===== src/rtl/instr_encoder_loader.sv =====
// instr_encoder_loader: encodes decoded control bundles back into 32-bit
//   instruction words and streams them into instruction memory at consecutive
//   byte addresses (+4 per word) starting from BASE_ADDR.
// Latency: a legal bundle accepted in cycle N is presented on IMEM_WE/WDATA
//   from N+1 onwards; with IMEM_READY held high, one word per cycle.
// Backpressure: IMEM_READY low freezes the write outputs and fills the FIFO;
//   IN_READY drops when the FIFO is full or the session is not running.
//
// Ports:
//   CLK, RESET_N            clock, async active-low reset
//   START, BASE_ADDR        session start pulse and first write address
//   IN_VALID/IN_READY/LAST  bundle handshake, LAST marks the session's final bundle
//   ALUOP..BRAUNCOND        decoded control bundle; RD/RS1/OPB operand fields
//   IMEM_WE/READY/ADDR/WDATA  instruction memory write port
//   BUSY, DONE, ERROR       session status (ERROR sticky per session)
//   WORD_COUNT, ERR_COUNT   words written / bundles rejected this session

// Generic synchronous FIFO; head is visible on pop_dat whenever not empty.
// Latency: one cycle from push to visibility at the head.
// Backpressure: caller must not push when full nor pop when empty.
module fifo #(
  parameter int W     = 32,
  parameter int DEPTH = 4
) (
  input  logic         clk,
  input  logic         rst_n,
  input  logic         push_vld,
  input  logic [W-1:0] push_dat,
  input  logic         pop_vld,
  output logic [W-1:0] pop_dat,
  output logic         full,
  output logic         empty
);
  localparam int AW = $clog2(DEPTH);

  logic [W-1:0] mem [DEPTH];
  // Pointers carry one extra wrap bit to tell full from empty.
  logic [AW:0]  wr_ptr;
  logic [AW:0]  rd_ptr;

  assign empty   = (wr_ptr == rd_ptr);
  assign full    = (wr_ptr[AW] != rd_ptr[AW]) && (wr_ptr[AW-1:0] == rd_ptr[AW-1:0]);
  assign pop_dat = mem[rd_ptr[AW-1:0]];

  always_ff @(posedge clk or negedge rst_n) begin
    if (!rst_n) begin
      wr_ptr <= '0;
      rd_ptr <= '0;
    end else begin
      if (push_vld) wr_ptr <= wr_ptr + 1'b1;
      if (pop_vld)  rd_ptr <= rd_ptr + 1'b1;
    end
  end

  // Storage needs no reset: entries are only observed between push and pop.
  always_ff @(posedge clk) begin
    if (push_vld) mem[wr_ptr[AW-1:0]] <= push_dat;
  end
endmodule

module instr_encoder_loader #(
  parameter int ADDR_W = 8,
  parameter int DEPTH  = 4,
  parameter int CNT_W  = 8
) (
  input  logic              CLK,
  input  logic              RESET_N,
  input  logic              START,
  input  logic [ADDR_W-1:0] BASE_ADDR,
  input  logic              IN_VALID,
  output logic              IN_READY,
  input  logic              IN_LAST,
  input  logic [2:0]        ALUOP,
  input  logic              MUXIMM,
  input  logic              MOV_SELECT,
  input  logic              BRAZ,
  input  logic              BRANZ,
  input  logic              BRAUNCOND,
  input  logic [7:0]        RD,
  input  logic [7:0]        RS1,
  input  logic [7:0]        OPB,
  output logic              IMEM_WE,
  input  logic              IMEM_READY,
  output logic [ADDR_W-1:0] IMEM_ADDR,
  output logic [31:0]       IMEM_WDATA,
  output logic              BUSY,
  output logic              DONE,
  output logic              ERROR,
  output logic [CNT_W-1:0]  WORD_COUNT,
  output logic [CNT_W-1:0]  ERR_COUNT
);
  typedef enum logic [1:0] {S_IDLE, S_RUN, S_FLUSH, S_DONE} state_t;

  state_t      state;
  logic        legal;
  logic [3:0]  opcode;
  logic [31:0] enc_word;
  logic [31:0] head;
  logic        full;
  logic        empty;
  logic        in_fire;
  logic        push;
  logic        pop;
  logic        any_br;
  logic        one_br;

  // ---------------------------------------------------------------- encoder
  assign any_br = BRAZ | BRANZ | BRAUNCOND;
  assign one_br = ({BRANZ, BRAZ, BRAUNCOND} == 3'b100) ||
                  ({BRANZ, BRAZ, BRAUNCOND} == 3'b010) ||
                  ({BRANZ, BRAZ, BRAUNCOND} == 3'b001);

  always_comb begin
    legal  = 1'b0;
    opcode = 4'h0;
    if (!any_br && !MOV_SELECT && !ALUOP[2]) begin
      // Plain ALU ops: opcode packs the ALU function and the immediate select.
      legal  = 1'b1;
      opcode = {1'b0, ALUOP[1:0], MUXIMM};
    end else if (!any_br && MOV_SELECT && (ALUOP == 3'b100) && MUXIMM) begin
      legal  = 1'b1;
      opcode = 4'h8;
    end else if (!MOV_SELECT && one_br) begin
      // Branches ignore ALUOP and MUXIMM entirely.
      legal = 1'b1;
      if (BRANZ)     opcode = 4'h9;
      else if (BRAZ) opcode = 4'hA;
      else           opcode = 4'hB;
    end
  end

  assign enc_word = {4'h0, opcode, RD, RS1, OPB};

  // -------------------------------------------------------------- handshakes
  assign IN_READY   = (state == S_RUN) && !full;
  assign in_fire    = IN_VALID && IN_READY;
  assign push       = in_fire && legal;
  assign IMEM_WE    = !empty && ((state == S_RUN) || (state == S_FLUSH));
  assign pop        = IMEM_WE && IMEM_READY;
  // Gate the data so the write port reads zero whenever no write is offered.
  assign IMEM_WDATA = IMEM_WE ? head : 32'h0;

  fifo #(
    .W     (32),
    .DEPTH (DEPTH)
  ) u_fifo (
    .clk      (CLK),
    .rst_n    (RESET_N),
    .push_vld (push),
    .push_dat (enc_word),
    .pop_vld  (pop),
    .pop_dat  (head),
    .full     (full),
    .empty    (empty)
  );

  // --------------------------------------------------------- session control
  always_ff @(posedge CLK or negedge RESET_N) begin
    if (!RESET_N) begin
      state      <= S_IDLE;
      IMEM_ADDR  <= '0;
      BUSY       <= 1'b0;
      DONE       <= 1'b0;
      ERROR      <= 1'b0;
      WORD_COUNT <= '0;
      ERR_COUNT  <= '0;
    end else begin
      case (state)
        S_IDLE, S_DONE: begin
          if (START) begin
            state      <= S_RUN;
            IMEM_ADDR  <= BASE_ADDR;
            BUSY       <= 1'b1;
            DONE       <= 1'b0;
            ERROR      <= 1'b0;
            WORD_COUNT <= '0;
            ERR_COUNT  <= '0;
          end
        end
        S_RUN: begin
          // An illegal final bundle still ends the input phase.
          if (in_fire && IN_LAST) state <= S_FLUSH;
        end
        S_FLUSH: begin
          // Empty FIFO means the last write has already been accepted.
          if (empty) begin
            state <= S_DONE;
            BUSY  <= 1'b0;
            DONE  <= 1'b1;
          end
        end
        default: state <= S_IDLE;
      endcase

      // Pops and rejects only happen in RUN/FLUSH, never alongside the clears.
      if (pop) begin
        IMEM_ADDR  <= IMEM_ADDR + ADDR_W'(4);
        WORD_COUNT <= WORD_COUNT + 1'b1;
      end
      if (in_fire && !legal) begin
        ERR_COUNT <= ERR_COUNT + 1'b1;
        ERROR     <= 1'b1;
      end
    end
  end
endmodule


===== config.mk =====
export PLATFORM = ihp-sg13g2
export DESIGN_NAME = instr_encoder_loader
export DESIGN_NICKNAME = d
export VERILOG_FILES = /design/src/rtl/instr_encoder_loader.sv
export SDC_FILE = /design/constraint.sdc
export NUM_CORES = 1
export LEC_CHECK = 0
export BUFFER_PORTS_ARGS = -buffer_cell sg13g2_buf_4
export CAP_MARGIN = 20
export CELL_PAD_IN_SITES_DETAIL_PLACEMENT = 1
export CELL_PAD_IN_SITES_GLOBAL_PLACEMENT = 1
export CORE_AREA = 20 20 204 170
export DETAILED_ROUTE_END_ITERATION = 8
export DIE_AREA = 0 0 224 190
export GPL_ROUTABILITY_DRIVEN = 0
export PLACE_DENSITY = 0.82
export SETUP_SLACK_MARGIN = 0.1
export SYNTH_ARGS = -nofsm -noshare
export SYNTH_HDL_FRONTEND = slang
export SYNTH_SLANG_ARGS = --single-unit

===== constraint.sdc =====
create_clock -name CLK -period 2.1 [get_ports CLK]
set_clock_uncertainty 0.15 [all_clocks]
set_input_delay 0.42 -clock CLK [delete_from_list [all_inputs] [get_ports CLK]]
set_output_delay 0.42 -clock CLK [all_outputs]
set_load 0.01 [all_outputs]

===== ihp-sg13g2_excerpts/config.mk =====
# From ihp-sg13g2/config.mk (excerpt)
# A value set with ?= is a default, which the design's own settings replace.
export DONT_USE_CELLS += \
sg13g2_lgcp_1 \
sg13g2_sighold \
sg13g2_slgcp_1 \
sg13g2_dfrbp_2
export CORE_MARGIN ?= 17.5
export PLACE_DENSITY ?= 0.65
export MIN_ROUTING_LAYER    ?= Metal2
export MAX_ROUTING_LAYER    ?= Metal5

===== ihp-sg13g2_excerpts/tech.lef =====
# From ihp-sg13g2/lef/sg13g2_tech.lef (excerpt)
LAYER Metal2
  TYPE ROUTING ;
  DIRECTION VERTICAL ;
  PITCH 0.48 ;
  WIDTH 0.20 ;
END Metal2
LAYER Metal3
  TYPE ROUTING ;
  DIRECTION HORIZONTAL ;
  PITCH 0.42 ;
  WIDTH 0.20 ;
END Metal3
LAYER Metal4
  TYPE ROUTING ;
  DIRECTION VERTICAL ;
  PITCH 0.48 ;
  WIDTH 0.20 ;
END Metal4
LAYER Metal5
  TYPE ROUTING ;
  DIRECTION HORIZONTAL ;
  PITCH 0.42 ;
  WIDTH 0.20 ;
END Metal5
# From ihp-sg13g2/lef/sg13g2_stdcell.lef (excerpt)
SITE CoreSite
  CLASS CORE ;
  SIZE 0.48 BY 3.78 ;
END CoreSite

===== ihp-sg13g2_excerpts/setRC.tcl =====
# From ihp-sg13g2/setRC.tcl (excerpt)
# Resistance in kohm and capacitance in pF, per um of wire. Final timing uses extracted values instead.
set_layer_rc -layer Metal2 -resistance 2.53519E-03 -capacitance 1.69121E-04
set_layer_rc -layer Metal3 -resistance 1.54329E-03 -capacitance 1.82832E-04
set_layer_rc -layer Metal4 -resistance 6.31424E-04 -capacitance 1.66454E-04
set_layer_rc -layer Metal5 -resistance 6.84051E-04 -capacitance 8.57431E-05
set_wire_rc -signal -resistance 2.07259E-03 -capacitance 1.73072E-04
set_wire_rc -clock -resistance 2.48603E-03 -capacitance 1.44812E-04

===== ihp-sg13g2_excerpts/cells.lib =====
/* Excerpt of the cell library that the flow read, with its values unchanged. It holds, for a
   selection of cell families, the type with the most total area after synthesis (run 1). Some cells
   of the worst setup path after layout (run 1) are included. Some of that path's arcs have their
   delay table, with only the index points near the path's slews and loads. Where several tables fit
   an arc's edges, the slowest sets its delay; tables that set no delay on this path are left out.
   The other tables are samples, cut to their first index points. Other cells, attributes and tables
   are omitted. */
/* ihp-sg13g2/lib/sg13g2_stdcell_typ_1p20V_25C.lib */
library (sg13g2_stdcell_typ_1p20V_25C) {
  delay_model : table_lookup;
  capacitive_load_unit (1,pf);
  leakage_power_unit : "1pW";
  time_unit : "1ns";
  voltage_unit : "1V";
  nom_temperature : 25;
  nom_voltage : 1.2;
  operating_conditions (sg13g2_stdcell_typ_1p20V_25C) {
    process : 1;
    temperature : 25;
    voltage : 1.2;
  }
  lu_table_template (TIMING_DELAY_7x7ds1) {
    variable_1 : input_net_transition;
    variable_2 : total_output_net_capacitance;
  }
  power_lut_template (passive_POWER_7x1ds1) {
    variable_1 : input_transition_time;
  }
  cell (sg13g2_and2_1) {
    area : 9.072;
    cell_leakage_power : 137.61;
    pin (X) {
      direction : "output";
      function : "(A*B)";
      max_capacitance : 0.3;
      timing () {
        related_pin : "A";
        timing_sense : positive_unate;
        timing_type : combinational;
        cell_rise (TIMING_DELAY_7x7ds1) {
          index_1 ("0.0186, 0.0966");
          index_2 ("0.001, 0.0234");
          values ( \
            "0.0662975, 0.135082", \
            "0.0984872, 0.168245" \
          );
        }
      }
    }
    pin (A) {
      direction : "input";
      capacitance : 0.00254256;
    }
    pin (B) {
      direction : "input";
      capacitance : 0.00253612;
    }
  }
  cell (sg13g2_buf_1) {
    area : 7.2576;
    cell_leakage_power : 110.317;
    pin (X) {
      direction : "output";
      function : "A";
      max_capacitance : 0.3;
    }
    pin (A) {
      direction : "input";
      capacitance : 0.00226339;
    }
  }
  cell (sg13g2_buf_4) {
    area : 14.5152;
    pin (X) {
      direction : "output";
      function : "A";
      max_capacitance : 1.2;
      timing () {
        related_pin : "A";
        timing_sense : positive_unate;
        timing_type : combinational;
        cell_rise (TIMING_DELAY_7x7ds1) {
          index_1 ("0.0186, 0.0966, 0.174");
          index_2 ("0.001, 0.0936");
          values ( \
            "0.0708627, 0.146472", \
            "0.112562, 0.189354", \
            "0.142069, 0.221334" \
          );
        }
      }
    }
    pin (A) {
      direction : "input";
      capacitance : 0.00370215;
    }
  }
  cell (sg13g2_dfrbpq_1) {
    area : 48.9888;
    cell_leakage_power : 510.516;
    pin (Q) {
      direction : "output";
      function : "IQ";
      max_capacitance : 0.3;
      timing () {
        related_pin : "CLK";
        timing_sense : non_unate;
        timing_type : rising_edge;
        cell_fall (TIMING_DELAY_7x7ds1) {
          index_1 ("0.0186, 0.0966");
          index_2 ("0.001, 0.0234, 0.039");
          values ( \
            "0.154285, 0.209118, 0.243731", \
            "0.191894, 0.246853, 0.281603" \
          );
        }
      }
    }
    pin (CLK) {
      direction : "input";
      capacitance : 0.00276968;
      internal_power () {
        rise_power (passive_POWER_7x1ds1) {
          index_1 ("0.0186, 0.0966");
          values ( \
            "0.0110468, 0.0106605" \
          );
        }
      }
    }
    pin (D) {
      direction : "input";
      capacitance : 0.00141962;
    }
    pin (RESET_B) {
      direction : "input";
      capacitance : 0.00508666;
    }
    ff (IQ,IQN) {
      clear : "RESET_B'";
      clocked_on : "CLK";
      next_state : "D";
    }
  }
  cell (sg13g2_mux2_1) {
    area : 18.144;
    cell_leakage_power : 246.339;
    pin (X) {
      direction : "output";
      function : "(!S*A0)+(S*A1)";
      max_capacitance : 0.3;
    }
    pin (A0) {
      direction : "input";
      capacitance : 0.00278055;
    }
    pin (A1) {
      direction : "input";
      capacitance : 0.00288461;
    }
    pin (S) {
      direction : "input";
      capacitance : 0.00505031;
    }
  }
  cell (sg13g2_nor2_2) {
    area : 10.8864;
    pin (Y) {
      direction : "output";
      function : "!(A+B)";
      max_capacitance : 0.3;
      timing () {
        related_pin : "A";
        timing_sense : negative_unate;
        timing_type : combinational;
        cell_rise (TIMING_DELAY_7x7ds1) {
          index_1 ("0.0186, 0.0966");
          index_2 ("0.001, 0.0234");
          values ( \
            "0.0393946, 0.106203", \
            "0.0627281, 0.136898" \
          );
        }
      }
    }
    pin (A) {
      direction : "input";
      capacitance : 0.00580332;
    }
    pin (B) {
      direction : "input";
      capacitance : 0.00560432;
    }
  }
  cell (sg13g2_xnor2_1) {
    area : 14.5152;
    pin (Y) {
      direction : "output";
      function : "!(A^B)";
      max_capacitance : 0.3;
      timing () {
        related_pin : "B";
        timing_sense : positive_unate;
        timing_type : combinational;
        when : "A";
        cell_fall (TIMING_DELAY_7x7ds1) {
          index_1 ("0.0186, 0.0966");
          index_2 ("0.001, 0.0234");
          values ( \
            "0.0719399, 0.16319", \
            "0.103958, 0.197621" \
          );
        }
      }
    }
    pin (A) {
      direction : "input";
      capacitance : 0.00562179;
    }
    pin (B) {
      direction : "input";
      capacitance : 0.00508831;
    }
  }
}

; Cells and area after synthesis (run 1), for the excerpt's cell types
[synth_cell_usage]
columns = cell, n, area_um2
row1 = dfrbpq_1, 147, 7201.4
row2 = mux2_1, 122, 2213.6
row3 = and2_1, 36, 326.6
row4 = buf_1, 23, 166.9
row5 = buf_4, 11, 159.7
row6 = xnor2_1, 11, 159.7
row7 = nor2_2, 1, 10.9
row8 = types not in the excerpt (27), 183, 2541.7
row9 = total, 534, 12780.4

; Slew, load and delay along the final worst setup path (run 1)
; Extracted parasitics: loads include the wires, and delays are computed at the effective capacitance, not at the whole load.
[layout_launch]
kind = reg-to-output
launch_clk_at_ns = 0.3653
[layout_path_arcs]
columns = cell, arc, edge_in_out, input_wire_delay_ns, input_slew_ns, load_cap_pF, cell_delay_ns, t_out_ns
row1 = dfrbpq_1, CLK -> Q, rise -> fall, 0.0000, 0.0241, 0.0204, 0.2043, 0.5696
row2 = xnor2_1, B -> Y, fall -> fall, 0.0002, 0.0702, 0.0086, 0.1246, 0.6944
row3 = and3_2, C -> X, fall -> fall, 0.0001, 0.0700, 0.0159, 0.1308, 0.8254
row4 = nor2_2, A -> Y, fall -> rise, 0.0001, 0.0407, 0.0121, 0.0801, 0.9056
row5 = buf_4, A -> X, rise -> rise, 0.0001, 0.0769, 0.0310, 0.1266, 1.0323
row6 = buf_4, A -> X, rise -> rise, 0.0003, 0.0478, 0.0392, 0.1174, 1.1500
row7 = and2_1, A -> X, rise -> rise, 0.0011, 0.0546, 0.0068, 0.0990, 1.2500
row8 = buf_4, A -> X, rise -> rise, 0.0001, 0.0405, 0.0136, 0.0929, 1.3429
[layout_capture]
arrival_time_ns = 1.3432
t_required_ns = 1.5300
slack_ns = 0.1868

==> results, run 1 <==
- The area share of the largest cell type after synthesis is 0.563.
- The final critical delay including setup and external delays is about 1.9 ns.
- Static timing analysis puts the maximum clock frequency at 523 MHz.
- The slowest stage of the critical path belongs to the cell sg13g2_dfrbpq_1.
- The total global-route track usage is 0.0825.
- The initial antenna violation count came to 0.
- The largest vdd supply drop is 6.59 mV.
- At the placement stage, the worst setup path has a slack of between 0.04 and 0.05 ns.
- Clock tree synthesis inserted a total of between 40 and 50 buffers.
- The first global-routing pass estimated between 40,000 and 50,000 um of wire.
- The flop-to-flop setup slack is just over 0.3 ns.
- The worst reg2reg path startpoint is u_fifo.rd_ptr[1]$_DFFE_PN0P_.
- Measured against its own limit, the worst slew margin works out to 0.829.
- The number of instances on the worst hold path is 2.
- The via count normalized by instance count is slightly below 6.
- The die is 224 um wide.
- The routed via count is approximately 4,900.
- The max-fanout violation count is 1.
- The worst setup path is launched from a flip-flop.
- The share of total power dissipated in the clock network is 0.264.
- Setup repair after global routing left no endpoint under its margin.
- Ranked by total cell area, the synthesized netlist is headed by sg13g2_dfrbpq_1 (56%), sg13g2_mux2_1 (17%), sg13g2_mux4_1 (8.3%).
- The worst hold path class is input pin to flip-flop.
- The die height is approximately 190 um.
- The switching share of power is 0.228.
- The worst hold path terminates at state[0]$_DFFE_PN0P_.
- The tool flagged a number of max-cap violations equal to 0.
- Data on the critical path is required at its endpoint by roughly 1.5 ns.
- The die footprint is ~43,000 um2.
- The cell repeated most along the worst path is sg13g2_buf_4.
- Of the total power, combinational logic draws 0.278.
- The final period utilization is 0.911.
- The post-synthesis instance area is roughly 13,000 um2.
- The initialized floorplan defines 38 standard-cell rows.
- In the routed design, unresolved DRC markers number 0.
- The clock net in this run drives a total of 147 sinks.
- between 100 and 150 I/O pins were placed.
- The largest total area in the synthesized netlist belongs to sg13g2_dfrbpq_1.
- The flow inserted 0 tap cells.
- For the worst-skew pair, the clock arrives at the later sink with an insertion delay of roughly 0.37 ns.
- Counting flops and latches in the post-synthesis netlist gives 147.
- The register clock-pin slew on the reported worst setup and hold paths is roughly 0.020 ns.
- The worst reg2reg path endpoint is u_fifo.mem[1][2]$_DFFE_PP_.
- The share of total power in sequential cells is 0.457.
- For this configuration, the core starts out at a cell density of 0.484.
- Of the cells placed in the final design, the portion with a size suffix greater than 1 is 0.219.
- For this run, the number of Yosys warnings is 1.
- After detailed routing, the total wire length is 26,200 um.
- The post-layout net count is 866.
- The number of levels the H-tree was split into is 5.
- The critical-path maximum fanout is 7.
- The unique cell type count in the Yosys netlist is 34.
- Cell internal power was estimated by the tool at 9580 uW.
- The total leakage power is 0.661 uW.
- Setup violations remaining at the end of the flow were counted as 0.
- The post-detailed-placement half-perimeter wirelength is between 15,000 and 20,000 um.
- The detailed-router iteration count before antenna repair is 4.
- The share of the Yosys chip area taken by registers is 0.563.
- The top cell types in the final layout, fill and taps aside, are sg13g2_dfrbpq_1 (142), sg13g2_mux2_1 (122), sg13g2_tiehi (112), sg13g2_buf_4 (106), sg13g2_buf_1 (40).
- The sort of element at the end of the critical path is an output pin.
- For the worst flop-to-flop path, the logic depth is 9.
- The average routed wire per standard cell is ~32 um.
- The layout overhead on the synthesized area is 31.3%.
- The start point of the worst min-delay path is IN_LAST.
- The setup path with the least slack is of type flip-flop to output pin.
- The final cell utilization of the core is 0.635.
- The critical path goes through xnor2_1 -> and3_2 -> nor2_2 -> buf_4 -> buf_4 -> and2_1 -> buf_4.
- The clock passes through at most 3 buffers.
- The synthesized netlist cell count is approximately 530.
- The most common cell after layout, fill and taps aside is sg13g2_dfrbpq_1.
- Buffers placed on the I/O ports in this run total around 100.
- The number of global-route vias before repair is around 5,500.
- The run finished, with violations left.
- The worst setup margin is between 0.15 and 0.2 ns.
- For this run, the slowest stage of the critical path takes approximately 0.2 ns.
- TritonCTS built the clock tree.
- The synthesized area divided by synthesized cell count is roughly 24 um2.
- Entering global routing, the biggest net connects 17 pins.
- The clock root buffer is sg13g2_buf_8.
- The final-layout setup total negative slack is 0 ns.
- The power per cell area is 739 nW/um2.
- The slew at the pin closest to its max-slew limit is roughly 0.43 ns.
- Global routing finished with a remaining overflow of 0.
- 0 antenna diodes ended up in the layout.
- The hold violation total from the final report is 0.
- Data arrives at the worst endpoint at 1.34 ns.
- The final antenna-violating net count is 0.
- In this run the standard cell core region covers around 26,000 um2.
- The checks that failed: max-fanout violations.
- The switching component of the power is 2830 uW.
- The number of max-slew violations in the final report is 0.
- The detailed router finished its first iteration with around 170 violations.
[cell families after synthesis]
logic type,Yosys count,synth area share
xor+xnor,15,0.0170
other cells,2,0.00114
compound gates,37,0.0308
simple gates,121,0.0889
buf+inv,62,0.0420
mux,150,0.257
flops,147,0.563
[state kept, by name, summed over array words and instances, names as in the netlist]
signal	cells
DONE	1
BUSY	1
WORD_COUNT	8
u_fifo.mem	112
state	2
IMEM_ADDR	8
ERR_COUNT	8
u_fifo.wr_ptr	3
u_fifo.rd_ptr	3
ERROR	1
[metal layers]
metal | vias up | global-route usage | wire length, um
Metal1 | 2528 | - | -
Metal4 | 0 | 0.00114 | 387
Metal5 | - | 0 | 0
Metal3 | 60 | 0.130 | 11300
Metal2 | 2262 | 0.208 | 14600
[cell type report]
type	instances	area, um2
clock buffer	49	1500
inverter	20	109
clock inverter	13	70.8
fill	1485	9630
timing repair buffer	163	2010
multi-input combinational	323	5030
sequential	147	7210
tie	116	842
[power by group through the flow]
stage	sequential (uW)	combinational [uW]	clock [uW]
floorplan	5520	2170	0
global placement	5660	3150	0
detailed placement	5710	3240	0
CTS	5690	3380	3290
global route	5760	3730	3430
finish	5670	3450	3280
[worst max-delay path: cells and delay by family (launching register included)]
family        cells  cell delay (ns)
simple gates      3             0.31
buf+inv           3             0.34
xor+xnor          1             0.12
flops             1             0.20
[Yosys cell counts (all sizes together)]
cell type and instances:
a221oi 5, a21oi 9, and4 4, and3 3, nand2b 7, mux4 28, tielo 1, nor2 10
and2 36, a22oi 7, buf 42, nor2b 6, dfrbpq 147, tiehi 1, or3 2, nand3 17
nand3b 1, nor4 4, xor2 4, o21ai 11, or4 1, nor3 5, a21o 5, or2 5
nand2 14, xnor2 11, inv 20, nand4 6, mux2 122
[worst max-delay path by stage]
stage	from	endpoint	slack [ns]
finish	u_fifo.wr_ptr[2]$_DFFE_PN0P_	IMEM_WDATA[21]	0.19
global route	u_fifo.wr_ptr[2]$_DFFE_PN0P_	IMEM_WDATA[11]	0.08
CTS	u_fifo.rd_ptr[0]$_DFFE_PN0P_	IMEM_WDATA[5]	0.1
detailed placement	BRANZ	u_fifo.mem[0][4]$_DFFE_PP_	0.04
global placement	BRANZ	u_fifo.mem[3][12]$_DFFE_PP_	0.14
floorplan	BRAZ	u_fifo.mem[0][24]$_DFFE_PP_	0.27
[repair_timing]
action	in CTS	in global routing
endpoints found under the setup margin	29	27
hold buffers	0	0
setup buffers	4	7
resized for setup	17	7
pin swaps	2	4
[per-stage QoR]
stage | hold slack (ns) | area, um2 | std cells | power [uW]
floorplan | 0.136 | 13600 | 648 | 7690
global route | 0.0477 | 16800 | 831 | 12900
detailed placement | 0.139 | 15000 | 758 | 8950
CTS | 0.0566 | 16700 | 824 | 12400
finish | 0.0724 | 16800 | 831 | 12400
global placement | 0.141 | 15000 | 758 | 8820
No activity file was read; power rests on OpenSTA's default activity.
==> inputs of run 2 (changes only) <==
==> config.mk (replaced) <==
export PLATFORM = ihp-sg13g2
export DESIGN_NAME = instr_encoder_loader
export DESIGN_NICKNAME = d
export VERILOG_FILES = /design/src/rtl/instr_encoder_loader.sv
export SDC_FILE = /design/constraint.sdc
export NUM_CORES = 1
export LEC_CHECK = 0
export CAP_MARGIN = 20
export CELL_PAD_IN_SITES_DETAIL_PLACEMENT = 1
export CELL_PAD_IN_SITES_GLOBAL_PLACEMENT = 1
export CORE_AREA = 20 20 197 165
export DETAILED_ROUTE_END_ITERATION = 8
export DIE_AREA = 0 0 217 185
export DONT_BUFFER_PORTS = 1
export GPL_ROUTABILITY_DRIVEN = 0
export PLACE_DENSITY = 0.81
export SETUP_SLACK_MARGIN = 0.1
export SYNTH_ARGS = -nofsm -noshare
export SYNTH_HDL_FRONTEND = slang
export SYNTH_SLANG_ARGS = --single-unit
==> run 2 against run 1 <==
  * Die area is 5.7% lower
  * Via count is 6.2% lower
  * Largest power group unchanged
  * The flow still finishes with violations (max-fanout violations)
  * Register-to-register slack better by 0.03 ns
  * Critical endpoint is now IMEM_WDATA[16]
==> results, run 2 (synthesized netlist as in run 1, its figures left out) <==
- Result of the run: finished, violations left (unchanged).
- Violations in the final reports: max-fanout violations (unchanged).
- The master of the slowest instance on the critical path is sg13g2_dfrbpq_1 (unchanged).
- The initial antenna violation count is 0 (unchanged).
- The clock tree from TritonCTS is done (unchanged).
- The number of buffer cells added on primary ports was 0 (was 102).
- The slew at the pin closest to its max-slew limit is 0.467 ns (was 0.430 ns).
- The clock latency on the worst-skew pair is 0.37 ns (about the same).
- The detailed router's first-iteration violation count is 154 (was 167).
- The deepest clock path buffer count is 3 (unchanged).
- The count of inserted antenna diode cells is 0 (unchanged).
- The post-detailed-placement half-perimeter wirelength is 18,900 um (was 19,500 um).
- The cell count of the worst reg-to-reg path is 8 (was 9).
- The row count is 37 (was 38).
- The total routed wirelength is 25,800 um (was 26,200 um).
- The most common cell after layout, fill and taps aside is sg13g2_dfrbpq_1 (unchanged).
- The number of global-route vias before repair is 5,028 (was 5,474).
- The maximum frequency from static timing analysis is 528 MHz (was 523 MHz).
- The I/O pin count was 107 (unchanged).
- The cell repeated most along the worst path was sg13g2_buf_2 (was sg13g2_buf_4).
- The via count normalized by instance count is 6.27 (was 5.84).
- The die height is 185 um (was 190 um).
- The clock network fraction of design power is 0.277 (was 0.264).
- The total global-route track usage was 0.0870 (was 0.0825).
- The CTS buffer count is 49 (unchanged).
- The core area is 24,700 um2 (was 26,400 um2).
- The data arrival time at the worst-slack endpoint is 1.32 ns (was 1.34 ns).
- The wire length of the first global-routing pass is 39,000 um (was 40,100 um).
- The start-to-end type of the worst setup path is flip-flop to output pin (unchanged).
- The routed via count was 4,551 (was 4,850).
- The critical-path maximum fanout came to 8 (was 7).
- The required time of the critical path is 1.53 ns (about the same).
- The startpoint type of the worst setup path is a flip-flop (unchanged).
- The delay of the slowest critical-path stage is 0.19 ns (was 0.20 ns).
- The switching component of the power is 2720 uW (was 2830 uW).
- The largest net degree at the start of global routing is 31 (was 17).
- The overall overflow remaining after global route was 0 (unchanged).
- The switching share of power was 0.230 (was 0.228).
- The setup slack after placement came to 0.0263 ns (was 0.0419 ns).
- The power per cell area came to 769 nW/um2 (was 739 nW/um2).
- The post-layout net count is 761 (was 866).
- The final period utilization came to 0.902 (was 0.911).
- The worst-case headroom to the max-slew limit is 0.814 (was 0.829).
- The detailed-router iteration count before antenna repair is 4 (unchanged).
- The hold violation total from the final report is 0 (unchanged).
- The part of the total power dissipated in combinational logic was 0.239 (was 0.278).
- The final setup violation count is 0 (unchanged).
- The worst reg2reg path endpoint is u_fifo.mem[3][21]$_DFFE_PP_ (was u_fifo.mem[1][2]$_DFFE_PP_).
- The overall die width is 217 um (was 224 um).
- The layout filler cell count was 1,370 (was 1,485).
- The die footprint is 40,100 um2 (was 42,600 um2).
- The worst hold path class is input pin to async pin (was input pin to flip-flop).
- The cell count after placement is 649 (was 758).
- RSZ-0062 raised after global routing: false (unchanged).
- The clock root buffer is sg13g2_buf_8 (unchanged).
- The register clock-pin slew on the reported worst setup and hold paths is 0.03 ns (was 0.02 ns).
- The final antenna-violating net count is 0 (unchanged).
- The number of levels the H-tree was split into was 5 (unchanged).
- The detailed-route DRC error count is 0 (unchanged).
- The final-layout setup total negative slack is 0 ns (unchanged).
- The average routed wire per standard cell is 35.6 um (was 31.5 um).
- The final critical delay including setup and external delays is 1.89 ns (was 1.91 ns).
- The worst setup margin is 0.205 ns (was 0.187 ns).
- The worst reg2reg path startpoint is u_fifo.wr_ptr[1]$_DFFE_PN0P_ (was u_fifo.rd_ptr[1]$_DFFE_PN0P_).
- The launching element of the worst setup path is u_fifo.rd_ptr[1]$_DFFE_PN0P_ (was u_fifo.wr_ptr[2]$_DFFE_PN0P_).
- The filler-free cell count of the finished design is 726 (was 831).
- The internal power of the cells is 9110 uW (was 9580 uW).
- The initial cell density of the core is 0.517 (was 0.484).
- The flip-flop count of the largest register after layout came to 112 (unchanged).
- Ordered list of cells on the worst path: buf_2 -> buf_4 -> buf_2 -> mux4_1 -> and2_1 (was xnor2_1 -> and3_2 -> nor2_2 -> buf_4 -> buf_4 -> and2_1 -> buf_4).
- The share of total power in sequential cells is 0.483 (was 0.457).
- The number of clock sinks is 147 (unchanged).
- Top library cells by usage in the layout, fill and taps aside: sg13g2_dfrbpq_1 (145), sg13g2_mux2_1 (122), sg13g2_tiehi (112), sg13g2_buf_8 (36), sg13g2_and2_1 (34) (was sg13g2_dfrbpq_1 (142), sg13g2_mux2_1 (122), sg13g2_tiehi (112), sg13g2_buf_4 (106), sg13g2_buf_1 (40)).
- The total leakage power came to 0.633 uW (was 0.661 uW).
- The number of maximum-capacitance violations is 0 (unchanged).
- The largest vdd supply drop is 16.6 mV (was 6.59 mV).
- The layout overhead on the synthesized area is 20.4% (was 31.3%).
- The number of max-slew violations in the final report came to 0 (unchanged).
- The number of well taps is 0 (unchanged).
- The share of cells above drive strength 1 is 0.116 (was 0.219).
- The flop-to-flop setup slack is 0.34 ns (was 0.31 ns).
- The sort of element at the end of the critical path is an output pin (unchanged).
- The max-fanout violation count is 1 (unchanged).
[run 2: per-stage QoR]
step / cell area, um2 / hold slack [ns] / utilization / power, uW
6_report: 15400 / 0.00135 / 0.623 / 11800
5_1_grt: 15400 / 0.000845 / 0.623 / 12300
4_1_cts: 15200 / 0.00584 / 0.617 / 11800
3_5_place_dp: 13600 / 0.157 / 0.549 / 8420
3_3_place_gp: 13600 / 0.149 / 0.549 / 8290
2_1_floorplan: 13600 / 0.136 / - / 7690
[run 2: routing by layer]
metal | part of all wire | wire (um) | global-route usage
Metal5 | 0.00039 | 10 | 0
Metal4 | 0.021 | 539 | 0.000450
Metal3 | 0.42 | 10800 | 0.131
Metal2 | 0.56 | 14400 | 0.230
[run 2: power groups by stage]
stage | logic, uW | registers, uW | clock network [uW]
floorplan | 2170 | 5520 | 0
global placement | 2580 | 5700 | 0
detailed placement | 2670 | 5750 | 0
CTS | 2800 | 5730 | 3300
global route | 3080 | 5800 | 3440
finish | 2830 | 5710 | 3280
[run 2: worst max-delay path by stage]
stage	cells past startpoint	endpoint
after floorplan	9	u_fifo.mem[0][24]$_DFFE_PP_
after global placement	5	IMEM_WDATA[21]
after detailed placement	5	IMEM_WDATA[21]
after CTS	6	IMEM_WDATA[24]
after global routing	6	IMEM_WDATA[22]
final	5	IMEM_WDATA[16]
[run 2: cell type report]
| type | instances | area (um2) | share of cell area |
|---|---|---|---|
| sequential | 147 | 7200 | 0.468 |
| tie | 116 | 842 | 0.0547 |
| clock inverter | 13 | 70.8 | 0.00460 |
| clock buffer | 49 | 1500 | 0.0978 |
| inverter | 20 | 109 | 0.00708 |
| multi-input combinational | 323 | 5030 | 0.327 |
| timing repair buffer | 58 | 617 | 0.0401 |
[run 2: what timing repair did]
action	in CTS	in global routing
hold buffers	2	4
hold endpoints to repair	7	3
pin swaps	3	3
resized for setup	13	7
endpoints found under the setup margin	29	25
setup buffers	4	5
[run 2: worst max-delay path, delay by kind of cell, from the launching register on]
kind	cells	cell delay [ns]
buf+inv	3	0.47
simple gates	1	0.12
mux	1	0.17
flops	1	0.19
